## src/rtl/key_conditioner.sv

```systemverilog
// Push-button front end: two-flop synchroniser, per-key debounce, press pulses,
// and a snake heading register that rejects 180-degree reversals across move ticks.
module key_conditioner #(
    parameter int DEBOUNCE_CYCLES = 250000,
    parameter int CNT_W           = $clog2(DEBOUNCE_CYCLES + 1)
) (
    input  logic       clk_25MHz,
    input  logic       reset,
    input  logic [3:0] key_n,
    input  logic       move_tick,
    output logic [3:0] key_level,
    output logic [3:0] press_pulse,
    output logic [1:0] pending_dir,
    output logic [1:0] dir,
    output logic       dir_change
);

    localparam logic [CNT_W-1:0] CNT_LAST = CNT_W'(DEBOUNCE_CYCLES - 1);

    logic [3:0] level_q;
    logic [3:0] level_d;

    genvar gi;
    generate
        for (gi = 0; gi < 4; gi++) begin : g_key
            logic             sync1_q, sync1_d;
            logic             sync2_q, sync2_d;
            logic [CNT_W-1:0] cnt_q, cnt_d;
            logic             lvl_q, lvl_d;
            logic             pressed;

            assign pressed = ~sync2_q;

            always_comb begin
                sync1_d = key_n[gi];
                sync2_d = sync1_q;
                lvl_d   = lvl_q;
                cnt_d   = '0;
                // any return to the accepted level restarts the count from zero
                if (pressed != lvl_q) begin
                    if (cnt_q == CNT_LAST) begin
                        lvl_d = pressed;
                    end else begin
                        cnt_d = cnt_q + 1'b1;
                    end
                end
            end

            always_ff @(posedge clk_25MHz) begin
                if (reset) begin
                    sync1_q <= 1'b1;
                    sync2_q <= 1'b1;
                    cnt_q   <= '0;
                    lvl_q   <= 1'b0;
                end else begin
                    sync1_q <= sync1_d;
                    sync2_q <= sync2_d;
                    cnt_q   <= cnt_d;
                    lvl_q   <= lvl_d;
                end
            end

            assign level_q[gi] = lvl_q;
            assign level_d[gi] = lvl_d;
        end
    endgenerate

    logic [3:0] press_pulse_q, press_pulse_d;
    logic [1:0] pending_dir_q, pending_dir_d;
    logic [1:0] dir_q, dir_d;
    logic       dir_change_q, dir_change_d;
    logic [1:0] request;
    logic [1:0] ref_dir;

    assign press_pulse_d = level_d & ~level_q;

    always_comb begin
        request = 2'b11;
        if (press_pulse_q[3])      request = 2'b00;
        else if (press_pulse_q[2]) request = 2'b01;
        else if (press_pulse_q[1]) request = 2'b10;

        // judge reversals against the heading that will be in force after this edge
        ref_dir       = move_tick ? pending_dir_q : dir_q;
        pending_dir_d = pending_dir_q;
        if ((press_pulse_q != 4'b0000) && (request != {ref_dir[1], ~ref_dir[0]})) begin
            pending_dir_d = request;
        end

        dir_d        = move_tick ? pending_dir_q : dir_q;
        dir_change_d = move_tick && (pending_dir_q != dir_q);
    end

    always_ff @(posedge clk_25MHz) begin
        if (reset) begin
            press_pulse_q <= 4'b0000;
            pending_dir_q <= 2'b11;
            dir_q         <= 2'b11;
            dir_change_q  <= 1'b0;
        end else begin
            press_pulse_q <= press_pulse_d;
            pending_dir_q <= pending_dir_d;
            dir_q         <= dir_d;
            dir_change_q  <= dir_change_d;
        end
    end

    assign key_level   = level_q;
    assign press_pulse = press_pulse_q;
    assign pending_dir = pending_dir_q;
    assign dir         = dir_q;
    assign dir_change  = dir_change_q;

endmodule

```

## config.mk

```make
export PLATFORM = asap7
export DESIGN_NAME = key_conditioner
export DESIGN_NICKNAME = d
export VERILOG_FILES = /design/src/rtl/key_conditioner.sv
export SDC_FILE = /design/constraint.sdc
export NUM_CORES = 1
export LEC_CHECK = 0
export BUFFER_PORTS_ARGS = -buffer_cell BUFx3_ASAP7_75t_R
export CELL_PAD_IN_SITES_DETAIL_PLACEMENT = 0
export CELL_PAD_IN_SITES_GLOBAL_PLACEMENT = 1
export CORE_UTILIZATION = 51
export CORNER = WC
export CTS_BUF_LIST = BUFx4_ASAP7_75t_R BUFx8_ASAP7_75t_R
export CTS_CLUSTER_SIZE = 12
export DETAILED_ROUTE_END_ITERATION = 7
export GPL_ROUTABILITY_DRIVEN = 0
export GPL_TIMING_DRIVEN = 0
export PLACE_DENSITY = 0.8
export SLEW_MARGIN = 25
export SYNTH_ARGS = -nofsm -noshare
export SYNTH_HDL_FRONTEND = slang
export SYNTH_SLANG_ARGS = --single-unit
export TNS_END_PERCENT = 20
```

## constraint.sdc

```tcl
# times in ps, capacitances in fF
create_clock -name clk_25MHz -period 590 [get_ports clk_25MHz]
set_clock_uncertainty 5 [all_clocks]
set_input_delay 0 -clock clk_25MHz [delete_from_list [all_inputs] [get_ports clk_25MHz]]
set_output_delay 0 -clock clk_25MHz [all_outputs]
set_load 0.5 [all_outputs]
```

==> metrics.cfg, run 1 <==
[run_status]
status = completed

[setup_path]
cp-start-kind = flop
worst_setup_path_end_kind = flop
path_class = reg2reg
cp_max_fo = 7
arrival_ps = 584
crit_required_ps = 662

[layout]
nets = 496
syn_to_final_growth_pct = 12.0
design_area_sq_um = 66.1
fin_util_pct = 58.7
drive_gt1_share_pct = 31.0
diodes = 0
layout.cells.non_filler = 572

[sta]
setup_ws_ps = 78.4
hold_violations = 0
period_minus_slack_ps = 512
slew_headroom_pct = 66.5
min_period_over_period_pct = 86.7
slew_violations = 0
setup_violations = 0
clock.fmax_ghz = 1.95
holdWs_ps = 12.9
grt_setup_unrepaired = false
finalSetupTns_ps = 0
tightest_slew_ps = 107

[placed_design]
io_buffers = 18
hpwl_um = 591
placed_cell_area_sq_um = 62.8
dp.cells = 535
dp_worst_setup_slack_ps = 81.8

[global_route]
grt_max_degree = 17
grt_overflow_total = 0
grt.total_usage_pct = 6.61
grt_first_pass_wirelength_um = 1450
first_global_vias = 3489

[flow_run]
cap_violations = 0

[min_path]
worstHoldPathType = in2reg

[clock_network]
cts_tree = done
clkSinkCount = 93
clock_latency_ps = 95
cts_buffers = 9
clock-root-buffer = BUFx4
cts.path.max_buffers = 2
cts.repair.resized = 0
htree_num_levels = 3
path_clk_slew_ps = 42

[die]
die_h_um = 12.8
core_area_sq_um = 113
start_util_pct = 52.4
io_pins = 20
die_w_um = 12.8
die_area_sq_um = 163
rows = 39

[routing]
wl_um = 837
dr_total_vias = 3687
ant_nets = 0
drtIter0Drc = 71
dr.pass1.iters = 3
drc = 0
avgViaCountPerCell = 6.45
wl_per_cell_um = 1.46

[synthesis]
synth_area_sq_um = 59.0
yosysSeqAreaShare_pct = 46.0
synthXorXnorAreaFrac_pct = 4.35
ys.flop_type = DFFHQNx1
synth_comb_area_leader = simple AND/OR/NAND/NOR gates
ys_seq_elements = 93
synth_compound_area_share_pct = 5.24
ys_warn_count = 1
syn_nets = 446
yosysUniqueCellTypes = 31
synthAdderAreaFrac_pct = 0
synthArstFlopShare_pct = 0
syn_avg_cell_area_sq_um = 0.134
synthSimpleGateAreaFrac_pct = 39.1
postSynthCellCount = 439

[power]
ir_drop_mv = 2.47
total_power_mw = 0.232
leakage_nw = 852
powerDensity_nw_per_um2 = 3510

-- cell usage in the layout (no fill, tap or decap) --
cell type / netlist / layout
OR3x1: 33 / 33
AND2x2: 19 / 19
OA33x2: 1 / 1
AND5x2: 1 / 1
AOI211x1: 1 / 1
NOR2x1: 9 / 9
AND5x1: 2 / 2
INVx2: 0 / 2
NOR3x1: 2 / 2
XNOR2x2: 2 / 2
BUFx2: 23 / 44
DFFHQNx1: 93 / 93
BUFx3: 2 / 20
CKINVDCx5p33: 0 / 1
INVx1: 29 / 29
AND3x1: 58 / 58
AOI22x1: 1 / 1
AND3x2: 2 / 2
AND4x1: 6 / 6
OR4x2: 2 / 2
OR4x1: 22 / 22
AND2x4: 1 / 1
OR2x2: 19 / 19
INVx4: 0 / 1
NAND2x1: 66 / 66
INVx5: 0 / 2
OR5x1: 5 / 5
BUFx4: 0 / 9
OAI21x1: 9 / 9
XOR2x2: 14 / 14
INVx3: 0 / 1
OR5x2: 2 / 2
AO21x1: 4 / 4
AOI21x1: 1 / 1
OA211x2: 8 / 8
OR2x4: 1 / 1
AO222x2: 1 / 1
-- path summary, 6_finish.rpt --
| path | start | end | slack, ps | depth (start not counted) |
|---|---|---|---|---|
| setup / recovery | g_key[3].cnt_q[4]$_SDFF_PP0_ | g_key[3].cnt_q[16]$_SDFF_PP0_ | 78 | 5 |
| hold / removal | move_tick | dir[0]$_SDFF_PP1_ | 13 | 6 |
| setup reg to reg | g_key[3].cnt_q[4]$_SDFF_PP0_ | g_key[3].cnt_q[16]$_SDFF_PP0_ | 78 | 5 |
| hold reg to reg | g_key[2].sync1_q$_SDFF_PP1_ | g_key[2].sync2_q$_SDFF_PP1_ | 57 | 1 |
-- cell families after synthesis --
group                     after synthesis
and+or+nand+nor                       250
DFF                                    93
buffers and inverters                  54
AOI/OAI and AO/OA                      26
xor gates and xnor gates               16
-- power breakdown --
| group | switching (mW) | internal [mW] |
|---|---|---|
| registers | 0.000645 | 0.146 |
| clock network | 0.0511 | 0.0264 |
| logic | 0.00286 | 0.00353 |
-- worst max-delay path, cell delays in order, from the launching register on --
cell and delay [ps]:
DFFHQNx1 98, OR5x2 108, OR5x2 111, OR5x1 87, XOR2x2 57, AND2x4 26
-- metal layers --
layer	up-vias	wire, um	global-route usage [%]
M1	1593	-	-
M7	-	0	0
M3	103	390	12.7
M5	0	13	1.61
M2	1980	389	15.4
M6	0	0	0
M4	11	44	2.77
-- registers in the layout (all words and copies together), names as in the netlist --
register	flops
g_key.cnt_q	72
g_key.lvl_q	4
g_key.sync1_q	4
g_key.sync2_q	4
press_pulse	4
dir	2
pending_dir	2
dir_change	1
-- area by class of cell --
type	instances	area, sq um
repair buffers	39	3.11
inverters	29	1.27
plain buffers	25	1.85
flip-flops and latches	93	27.1
well taps	78	2.27
multi-input cells	292	28.8
clock inverters	7	0.802
clock buffers	9	0.919
fillers	624	46.5
-- cells in the mapped netlist, drive strengths merged (7+ instances only) --
| cell type | number | area share (%) |
|---|---|---|
| DFFHQN | 93 | 46 |
| NAND2 | 66 | 9.8 |
| AND3 | 60 | 8.9 |
| OR3 | 33 | 4.9 |
| INV | 29 | 2.2 |
| BUF | 25 | 3.1 |
| OR4 | 24 | 4.2 |
| AND2 | 20 | 3.1 |
| OR2 | 20 | 3.0 |
| XOR2 | 14 | 3.8 |
| NOR2 | 9 | 1.3 |
| OAI21 | 9 | 1.8 |
| OA211 | 8 | 1.6 |
| OR5 | 7 | 1.4 |
-- repair_timing --
action,4_1_cts,5_1_grt
hold buffers,17,4
setup buffers,0,0
endpoints found under the hold margin,24,4
Power figures use the tool's default switching activity.
==> run 2, diff against run 1 <==
--- a/config.mk
+++ b/config.mk
@@ -8,6 +8,7 @@
 export BUFFER_PORTS_ARGS = -buffer_cell BUFx3_ASAP7_75t_R
 export CELL_PAD_IN_SITES_DETAIL_PLACEMENT = 0
 export CELL_PAD_IN_SITES_GLOBAL_PLACEMENT = 1
+export CORE_ASPECT_RATIO = 2
 export CORE_UTILIZATION = 51
 export CORNER = WC
 export CTS_BUF_LIST = BUFx4_ASAP7_75t_R BUFx8_ASAP7_75t_R
==> constraint.sdc (replaced) <==
# times in ps, capacitances in fF
create_clock -name clk_25MHz -period 580 [get_ports clk_25MHz]
set_clock_uncertainty 5 [all_clocks]
set_input_delay 0 -clock clk_25MHz [delete_from_list [all_inputs] [get_ports clk_25MHz]]
set_output_delay 0 -clock clk_25MHz [all_outputs]
set_load 0.5 [all_outputs]
==> run 2 against run 1 <==
- fmax is 0.15% lower
- total power up 1.2%
- register-to-register slack worse by 11 ps
- flip-flop and latch count did not move
- sequential power about the same
- routed wire length is 5.4% higher
- count of clock-buffer cells in the layout increased by 2
- combinational power down 4.6%
- first-iteration DRC count is 11% higher
- critical path type unchanged
==> metrics.cfg, run 2 (same netlist as run 1, synthesis figures left out) <==
[routing]
avgViaCountPerCell = 6.06  ; -6.0%
dr_total_vias = 3634  ; -1.4%
drc = 0  ; unchanged
drtIter0Drc = 79  ; +11%
wl_um = 882  ; +5.4%
wl_m3_um = 457  ; +17%
dr.pass1.iters = 3  ; unchanged
top_layer_used = M5
ant_nets = 0  ; unchanged
m4RoutedLength_um = 44  ; unchanged
wl_per_cell_um = 1.47  ; +0.46%
route.layer.m2.wl_um = 362  ; -6.9%

[power]
leakage_nw = 847  ; -0.57%
ir_drop_mv = 1.38  ; -44%
powerDensity_nw_per_um2 = 3530  ; +0.63%

[layout]
largest_reg_flops = 72  ; unchanged
drive_gt1_share_pct = 30.1  ; -0.85 points
layout_commonest_cell = DFFHQNx1
syn_to_final_growth_pct = 12.7
register_area_sq_um = 27.1  ; unchanged
most-common-layout-cells = DFFHQNx1, NAND2x1, AND3x1
diodes = 0  ; unchanged
multiInputGateArea_sq_um = 28.8  ; unchanged
top_register = g_key.cnt_q
nets = 491  ; -1.0%
fin_util_pct = 58.2  ; -0.54 points
fillers = 600  ; -3.8%

[die]
rows = 56  ; +44%
die_w_um = 9.60  ; -25%
io_pins = 20  ; unchanged
start_util_pct = 51.6  ; -0.79 points
die_area_sq_um = 165  ; +1.6%
die_h_um = 17.2  ; +35%
core_area_sq_um = 114  ; +1.5%

[clock_network]
post-cts-setup-buffers = 0  ; unchanged
path_clk_slew_ps = 42  ; about the same
cts.path.max_buffers = 2  ; unchanged
clock_latency_ps = 95  ; about the same
htree_num_levels = 3  ; unchanged
clkSinkCount = 93  ; unchanged
clock-root-buffer = BUFx4
cts_tree = done
cts_buffers = 9  ; unchanged

[flow_run]
cap_violations = 0  ; unchanged

[placed_design]
dp_worst_setup_slack_ps = 68.8  ; -13.0 ps
io_buffers = 18  ; unchanged
hpwl_um = 653  ; +10%

[sta]
slew_violations = 0  ; unchanged
min_period_over_period_pct = 88.3  ; +1.6 points
period_minus_slack_ps = 512  ; +0.775 ps
tightest_slew_ps = 106  ; -1.39 ps
slew_headroom_pct = 67.0  ; +0.44 points
finalSetupTns_ps = 0  ; unchanged
grt_setup_unrepaired = false
hold_violations = 0  ; unchanged
setup_ws_ps = 67.7  ; -10.8 ps
setup_violations = 0  ; unchanged
clock.fmax_ghz = 1.95  ; -0.15%

[global_route]
grt_max_degree = 15  ; -2
first_global_vias = 3634  ; +4.2%
grt.total_usage_pct = 6.94  ; +0.33 points
grt_first_pass_wirelength_um = 1510  ; +4.2%
grt_overflow_total = 0  ; unchanged

[setup_path]
arrival_ps = 583  ; about the same
worst_setup_path_end_kind = flop
cp_max_fo = 7  ; unchanged
crit_required_ps = 651  ; -11 ps
cp-start-kind = flop
path_class = reg2reg

[min_path]
worstHoldPathType = in2reg

[run_status]
status = completed

==> run 2: routing by layer <==
metal	global-route usage, %	up-vias
M3	14.7	104
M1	-	1582
M4	1.83	14
M7	0	-
M6	0	0
M2	14.8	1934
M5	2.45	0
==> run 2: what timing repair did <==
action,4_1_cts,5_1_grt
gates resized for setup,0,0
hold endpoints to repair,19,0
hold buffers,16,0
==> run 2: final cells by class <==
class                           instances  share of cell area [%]
Multi-Input combinational cell        292                    43.2
Sequential cell                        93                    40.8
Tap cell                              112                    4.91
Timing Repair Buffer                   34                    4.12
Buffer                                 25                    2.79
Inverter                               29                    1.91
Clock buffer                           11                    1.80
Clock inverter                          4                   0.439
==> run 2: report_power, final <==
group / switching [mW] / internal (mW) / leakage [nW]
logic: 0.00281 / 0.00326 / 580
registers: 0.000660 / 0.149 / 243
clock network: 0.0470 / 0.0310 / 24.0
==> run 2: worst paths after layout <==
check                               startpoint                             to  slack (ps)  cells past startpoint
setup / recovery  g_key[3].cnt_q[4]$_SDFF_PP0_  g_key[3].cnt_q[16]$_SDFF_PP0_          68                      5
hold / removal                       move_tick              dir[1]$_SDFF_PP1_           4                      5
setup reg to reg  g_key[3].cnt_q[4]$_SDFF_PP0_  g_key[3].cnt_q[16]$_SDFF_PP0_          68                      5
hold reg to reg    g_key[2].sync1_q$_SDFF_PP1_    g_key[2].sync2_q$_SDFF_PP1_          57                      1
==> run 2: per-stage QoR <==
step,total power [mW],cell area (sq um),hold slack [ps],std cells
3_3_place_gp,0.161,63.8,34.7,569
2_1_floorplan,0.160,59.0,11.4,439
6_report,0.235,66.5,4.44,600
4_1_cts,0.236,66.5,0.493,600
5_1_grt,0.241,66.5,2.93,600
3_5_place_dp,0.162,63.8,34.6,569
==> run 2: critical path, stage by stage (launching register included) <==
cell      delay (ps)
DFFHQNx1          97
OR5x2            108
OR5x2            110
OR5x1             87
XOR2x2            58
AND2x4            27
==> run 3, diff against run 2 <==
--- a/config.mk
+++ b/config.mk
@@ -9,14 +9,13 @@
 export CELL_PAD_IN_SITES_DETAIL_PLACEMENT = 0
 export CELL_PAD_IN_SITES_GLOBAL_PLACEMENT = 1
 export CORE_ASPECT_RATIO = 2
-export CORE_UTILIZATION = 51
+export CORE_UTILIZATION = 49
 export CORNER = WC
-export CTS_BUF_LIST = BUFx4_ASAP7_75t_R BUFx8_ASAP7_75t_R
 export CTS_CLUSTER_SIZE = 12
 export DETAILED_ROUTE_END_ITERATION = 7
 export GPL_ROUTABILITY_DRIVEN = 0
 export GPL_TIMING_DRIVEN = 0
-export PLACE_DENSITY = 0.8
+export PLACE_DENSITY = 0.78
 export SLEW_MARGIN = 25
 export SYNTH_ARGS = -nofsm -noshare
 export SYNTH_HDL_FRONTEND = slang
==> run 3 against run 2 <==
- critical path type unchanged
- sequential power barely moved
- non-clock buffer count rose by 1
- core utilization fell by 2.0 points
- worst hold slack got worse by 0.39 ps
- critical path depth did not move
- setup slack got worse by 4.0 ps
- largest power group unchanged
- clock power rose by 5.8%
- via count rose by 3.2%
- critical endpoint unchanged
==> metrics.cfg, run 3 (same netlist as run 1, synthesis figures left out) <==
[run_status]
status = completed

[power]
powerDensity_nw_per_um2 = 3580  ; +1.6%
ir_drop_mv = 1.01  ; -27%
total_power_mw = 0.239  ; +1.9%
leakage_nw = 850  ; +0.35%

[die]
rows = 57  ; +1.8%
die_area_sq_um = 171  ; +3.4%
die_w_um = 9.76  ; +1.6%
die_h_um = 17.5  ; +1.8%
io_pins = 20  ; unchanged
core_area_sq_um = 119  ; +4.0%
start_util_pct = 49.6  ; -2.0 points

[sta]
tightest_slew_ps = 113  ; +6.96 ps
grt_setup_unrepaired = false
finalSetupTns_ps = 0  ; unchanged
setup_ws_ps = 63.6  ; -4.03 ps
slew_violations = 0  ; unchanged
min_period_over_period_pct = 89.0  ; +0.69 points
setup_violations = 0  ; unchanged
clock.fmax_ghz = 1.94  ; -0.78%
holdWs_ps = 4.05  ; -0.387 ps
period_minus_slack_ps = 516  ; +4.03 ps
slew_headroom_pct = 64.8  ; -2.2 points
hold_violations = 0  ; unchanged

[layout]
layout_commonest_cell = DFFHQNx1
syn_to_final_growth_pct = 13.1
fin_util_pct = 56.2  ; -2.0 points
drive_gt1_share_pct = 30.4  ; +0.29 points
most-common-layout-cells = DFFHQNx1, NAND2x1, AND3x1
diodes = 0  ; unchanged
largest_reg_flops = 72  ; unchanged
layout.cells.non_filler = 604  ; +0.67%
nets = 492  ; +0.20%
top_register = g_key.cnt_q
design_area_sq_um = 66.7  ; +0.37%

[routing]
wl_um = 911  ; +3.3%
drtIter0Drc = 85  ; +7.6%
dr_total_vias = 3749  ; +3.2%
avgViaCountPerCell = 6.21  ; +2.5%
wl_m3_um = 520  ; +14%
m4RoutedLength_um = 32  ; -27%
wl_per_cell_um = 1.51  ; +2.6%
route.layer.m2.wl_um = 333  ; -8.0%
ant_nets = 0  ; unchanged
drc = 0  ; unchanged
dr.pass1.iters = 4  ; +1

[setup_path]
rr_startpoint = g_key[3].cnt_q[0]$_SDFF_PP0_
max_stage_delay_ps = 112  ; +2 ps
path_class = reg2reg
worst_setup_path_end_kind = flop
r2r_slack_ps = 64  ; -4 ps
cp_max_fo = 7  ; unchanged
cp-start-kind = flop
slowest_stage = OR5x2
critPathBufInv = 0  ; unchanged
cp.depth = 5  ; unchanged
arrival_ps = 590  ; +7 ps
crit_required_ps = 654  ; +3 ps
ff2ff_path_depth = 5  ; unchanged
path_cells = OR5x2, OR5x2, OR5x1, XOR2x2, AND2x4
crit_path_frequent_cell = OR5x2
timing.rr.end = g_key[3].cnt_q[16]$_SDFF_PP0_
cp_top_family = simple AND/OR/NAND/NOR gates

[global_route]
grt_overflow_total = 0  ; unchanged
grt_max_degree = 15  ; unchanged
grt.total_usage_pct = 6.71  ; -0.23 points
grt_first_pass_wirelength_um = 1530  ; +1.2%
first_global_vias = 3710  ; +2.1%

[clock_network]
clock-root-buffer = BUFx4
cts.repair.resized = 0  ; unchanged
htree_num_levels = 3  ; unchanged
path_clk_slew_ps = 41  ; about the same
cts_tree = done
cts.path.max_buffers = 2  ; unchanged
clkSinkCount = 93  ; unchanged
clock_latency_ps = 94  ; about the same
cts_buffers = 9  ; unchanged

[placed_design]
io_buffers = 18  ; unchanged
dp.cells = 571  ; +0.35%
hpwl_um = 663  ; +1.6%
placed_cell_area_sq_um = 63.9  ; about the same
dp_worst_setup_slack_ps = 64.6  ; -4.18 ps

[min_path]
holdPathEnd = dir[1]$_SDFF_PP1_
hp-start = move_tick
whs_path_depth = 5  ; unchanged
worstHoldPathType = in2reg

[flow_run]
cap_violations = 0  ; unchanged

run 3: changes by cell type in the layout (fill, tap and decap cells not counted), sizes merged:
cell / before / now
INV: 33 / 32
BUF: 70 / 73
run 3: worst max-delay path by stage:
| stage | from | to | slack (ps) |
|---|---|---|---|
| CTS | g_key[3].cnt_q[0]$_SDFF_PP0_ | g_key[3].cnt_q[16]$_SDFF_PP0_ | 65 |
| global placement | g_key[3].cnt_q[0]$_SDFF_PP0_ | g_key[3].cnt_q[16]$_SDFF_PP0_ | 67 |
| global route | g_key[3].cnt_q[4]$_SDFF_PP0_ | g_key[3].cnt_q[16]$_SDFF_PP0_ | 53 |
| floorplan | g_key[3].cnt_q[0]$_SDFF_PP0_ | g_key[3].cnt_q[16]$_SDFF_PP0_ | 89 |
| finish | g_key[3].cnt_q[0]$_SDFF_PP0_ | g_key[3].cnt_q[16]$_SDFF_PP0_ | 64 |
| detailed placement | g_key[3].cnt_q[0]$_SDFF_PP0_ | g_key[3].cnt_q[16]$_SDFF_PP0_ | 65 |
run 3: final cells by class:
| cell class | count | area (sq um) |
|---|---|---|
| Fill cell | 652 | 52.1 |
| Multi-Input combinational cell | 292 | 28.8 |
| Sequential cell | 93 | 27.1 |
| Tap cell | 114 | 3.32 |
| Timing Repair Buffer | 35 | 2.81 |
| Buffer | 25 | 1.85 |
| Clock buffer | 13 | 1.39 |
| Inverter | 29 | 1.27 |
| Clock inverter | 3 | 0.219 |
run 3: worst register-to-register path, stage delays in order (launching register included):
cell and delay, ps:
DFFHQNx1 109, OR5x2 103, OR5x2 113, OR5x1 88, XOR2x2 57, AND2x4 26
run 3: layer usage:
metal	GRT usage [%]	share of wire (%)
M2	12.6	37
M3	15.8	57
M4	1.45	3.5
M5	2.44	2.7
M6	0	0
M7	0	0
run 3: power by group:
group	total (mW)	leakage (nW)	internal [mW]	switching, mW
Sequential	0.150	243	0.149	0.000652
Clock	0.0825	26.0	0.0343	0.0482
Combinational	0.00673	581	0.00333	0.00283
run 3: timing repair:
action,in CTS,in global routing
setup endpoints to repair,0,0
hold buffers,17,0
hold endpoints to repair,13,0
setup buffers,0,0
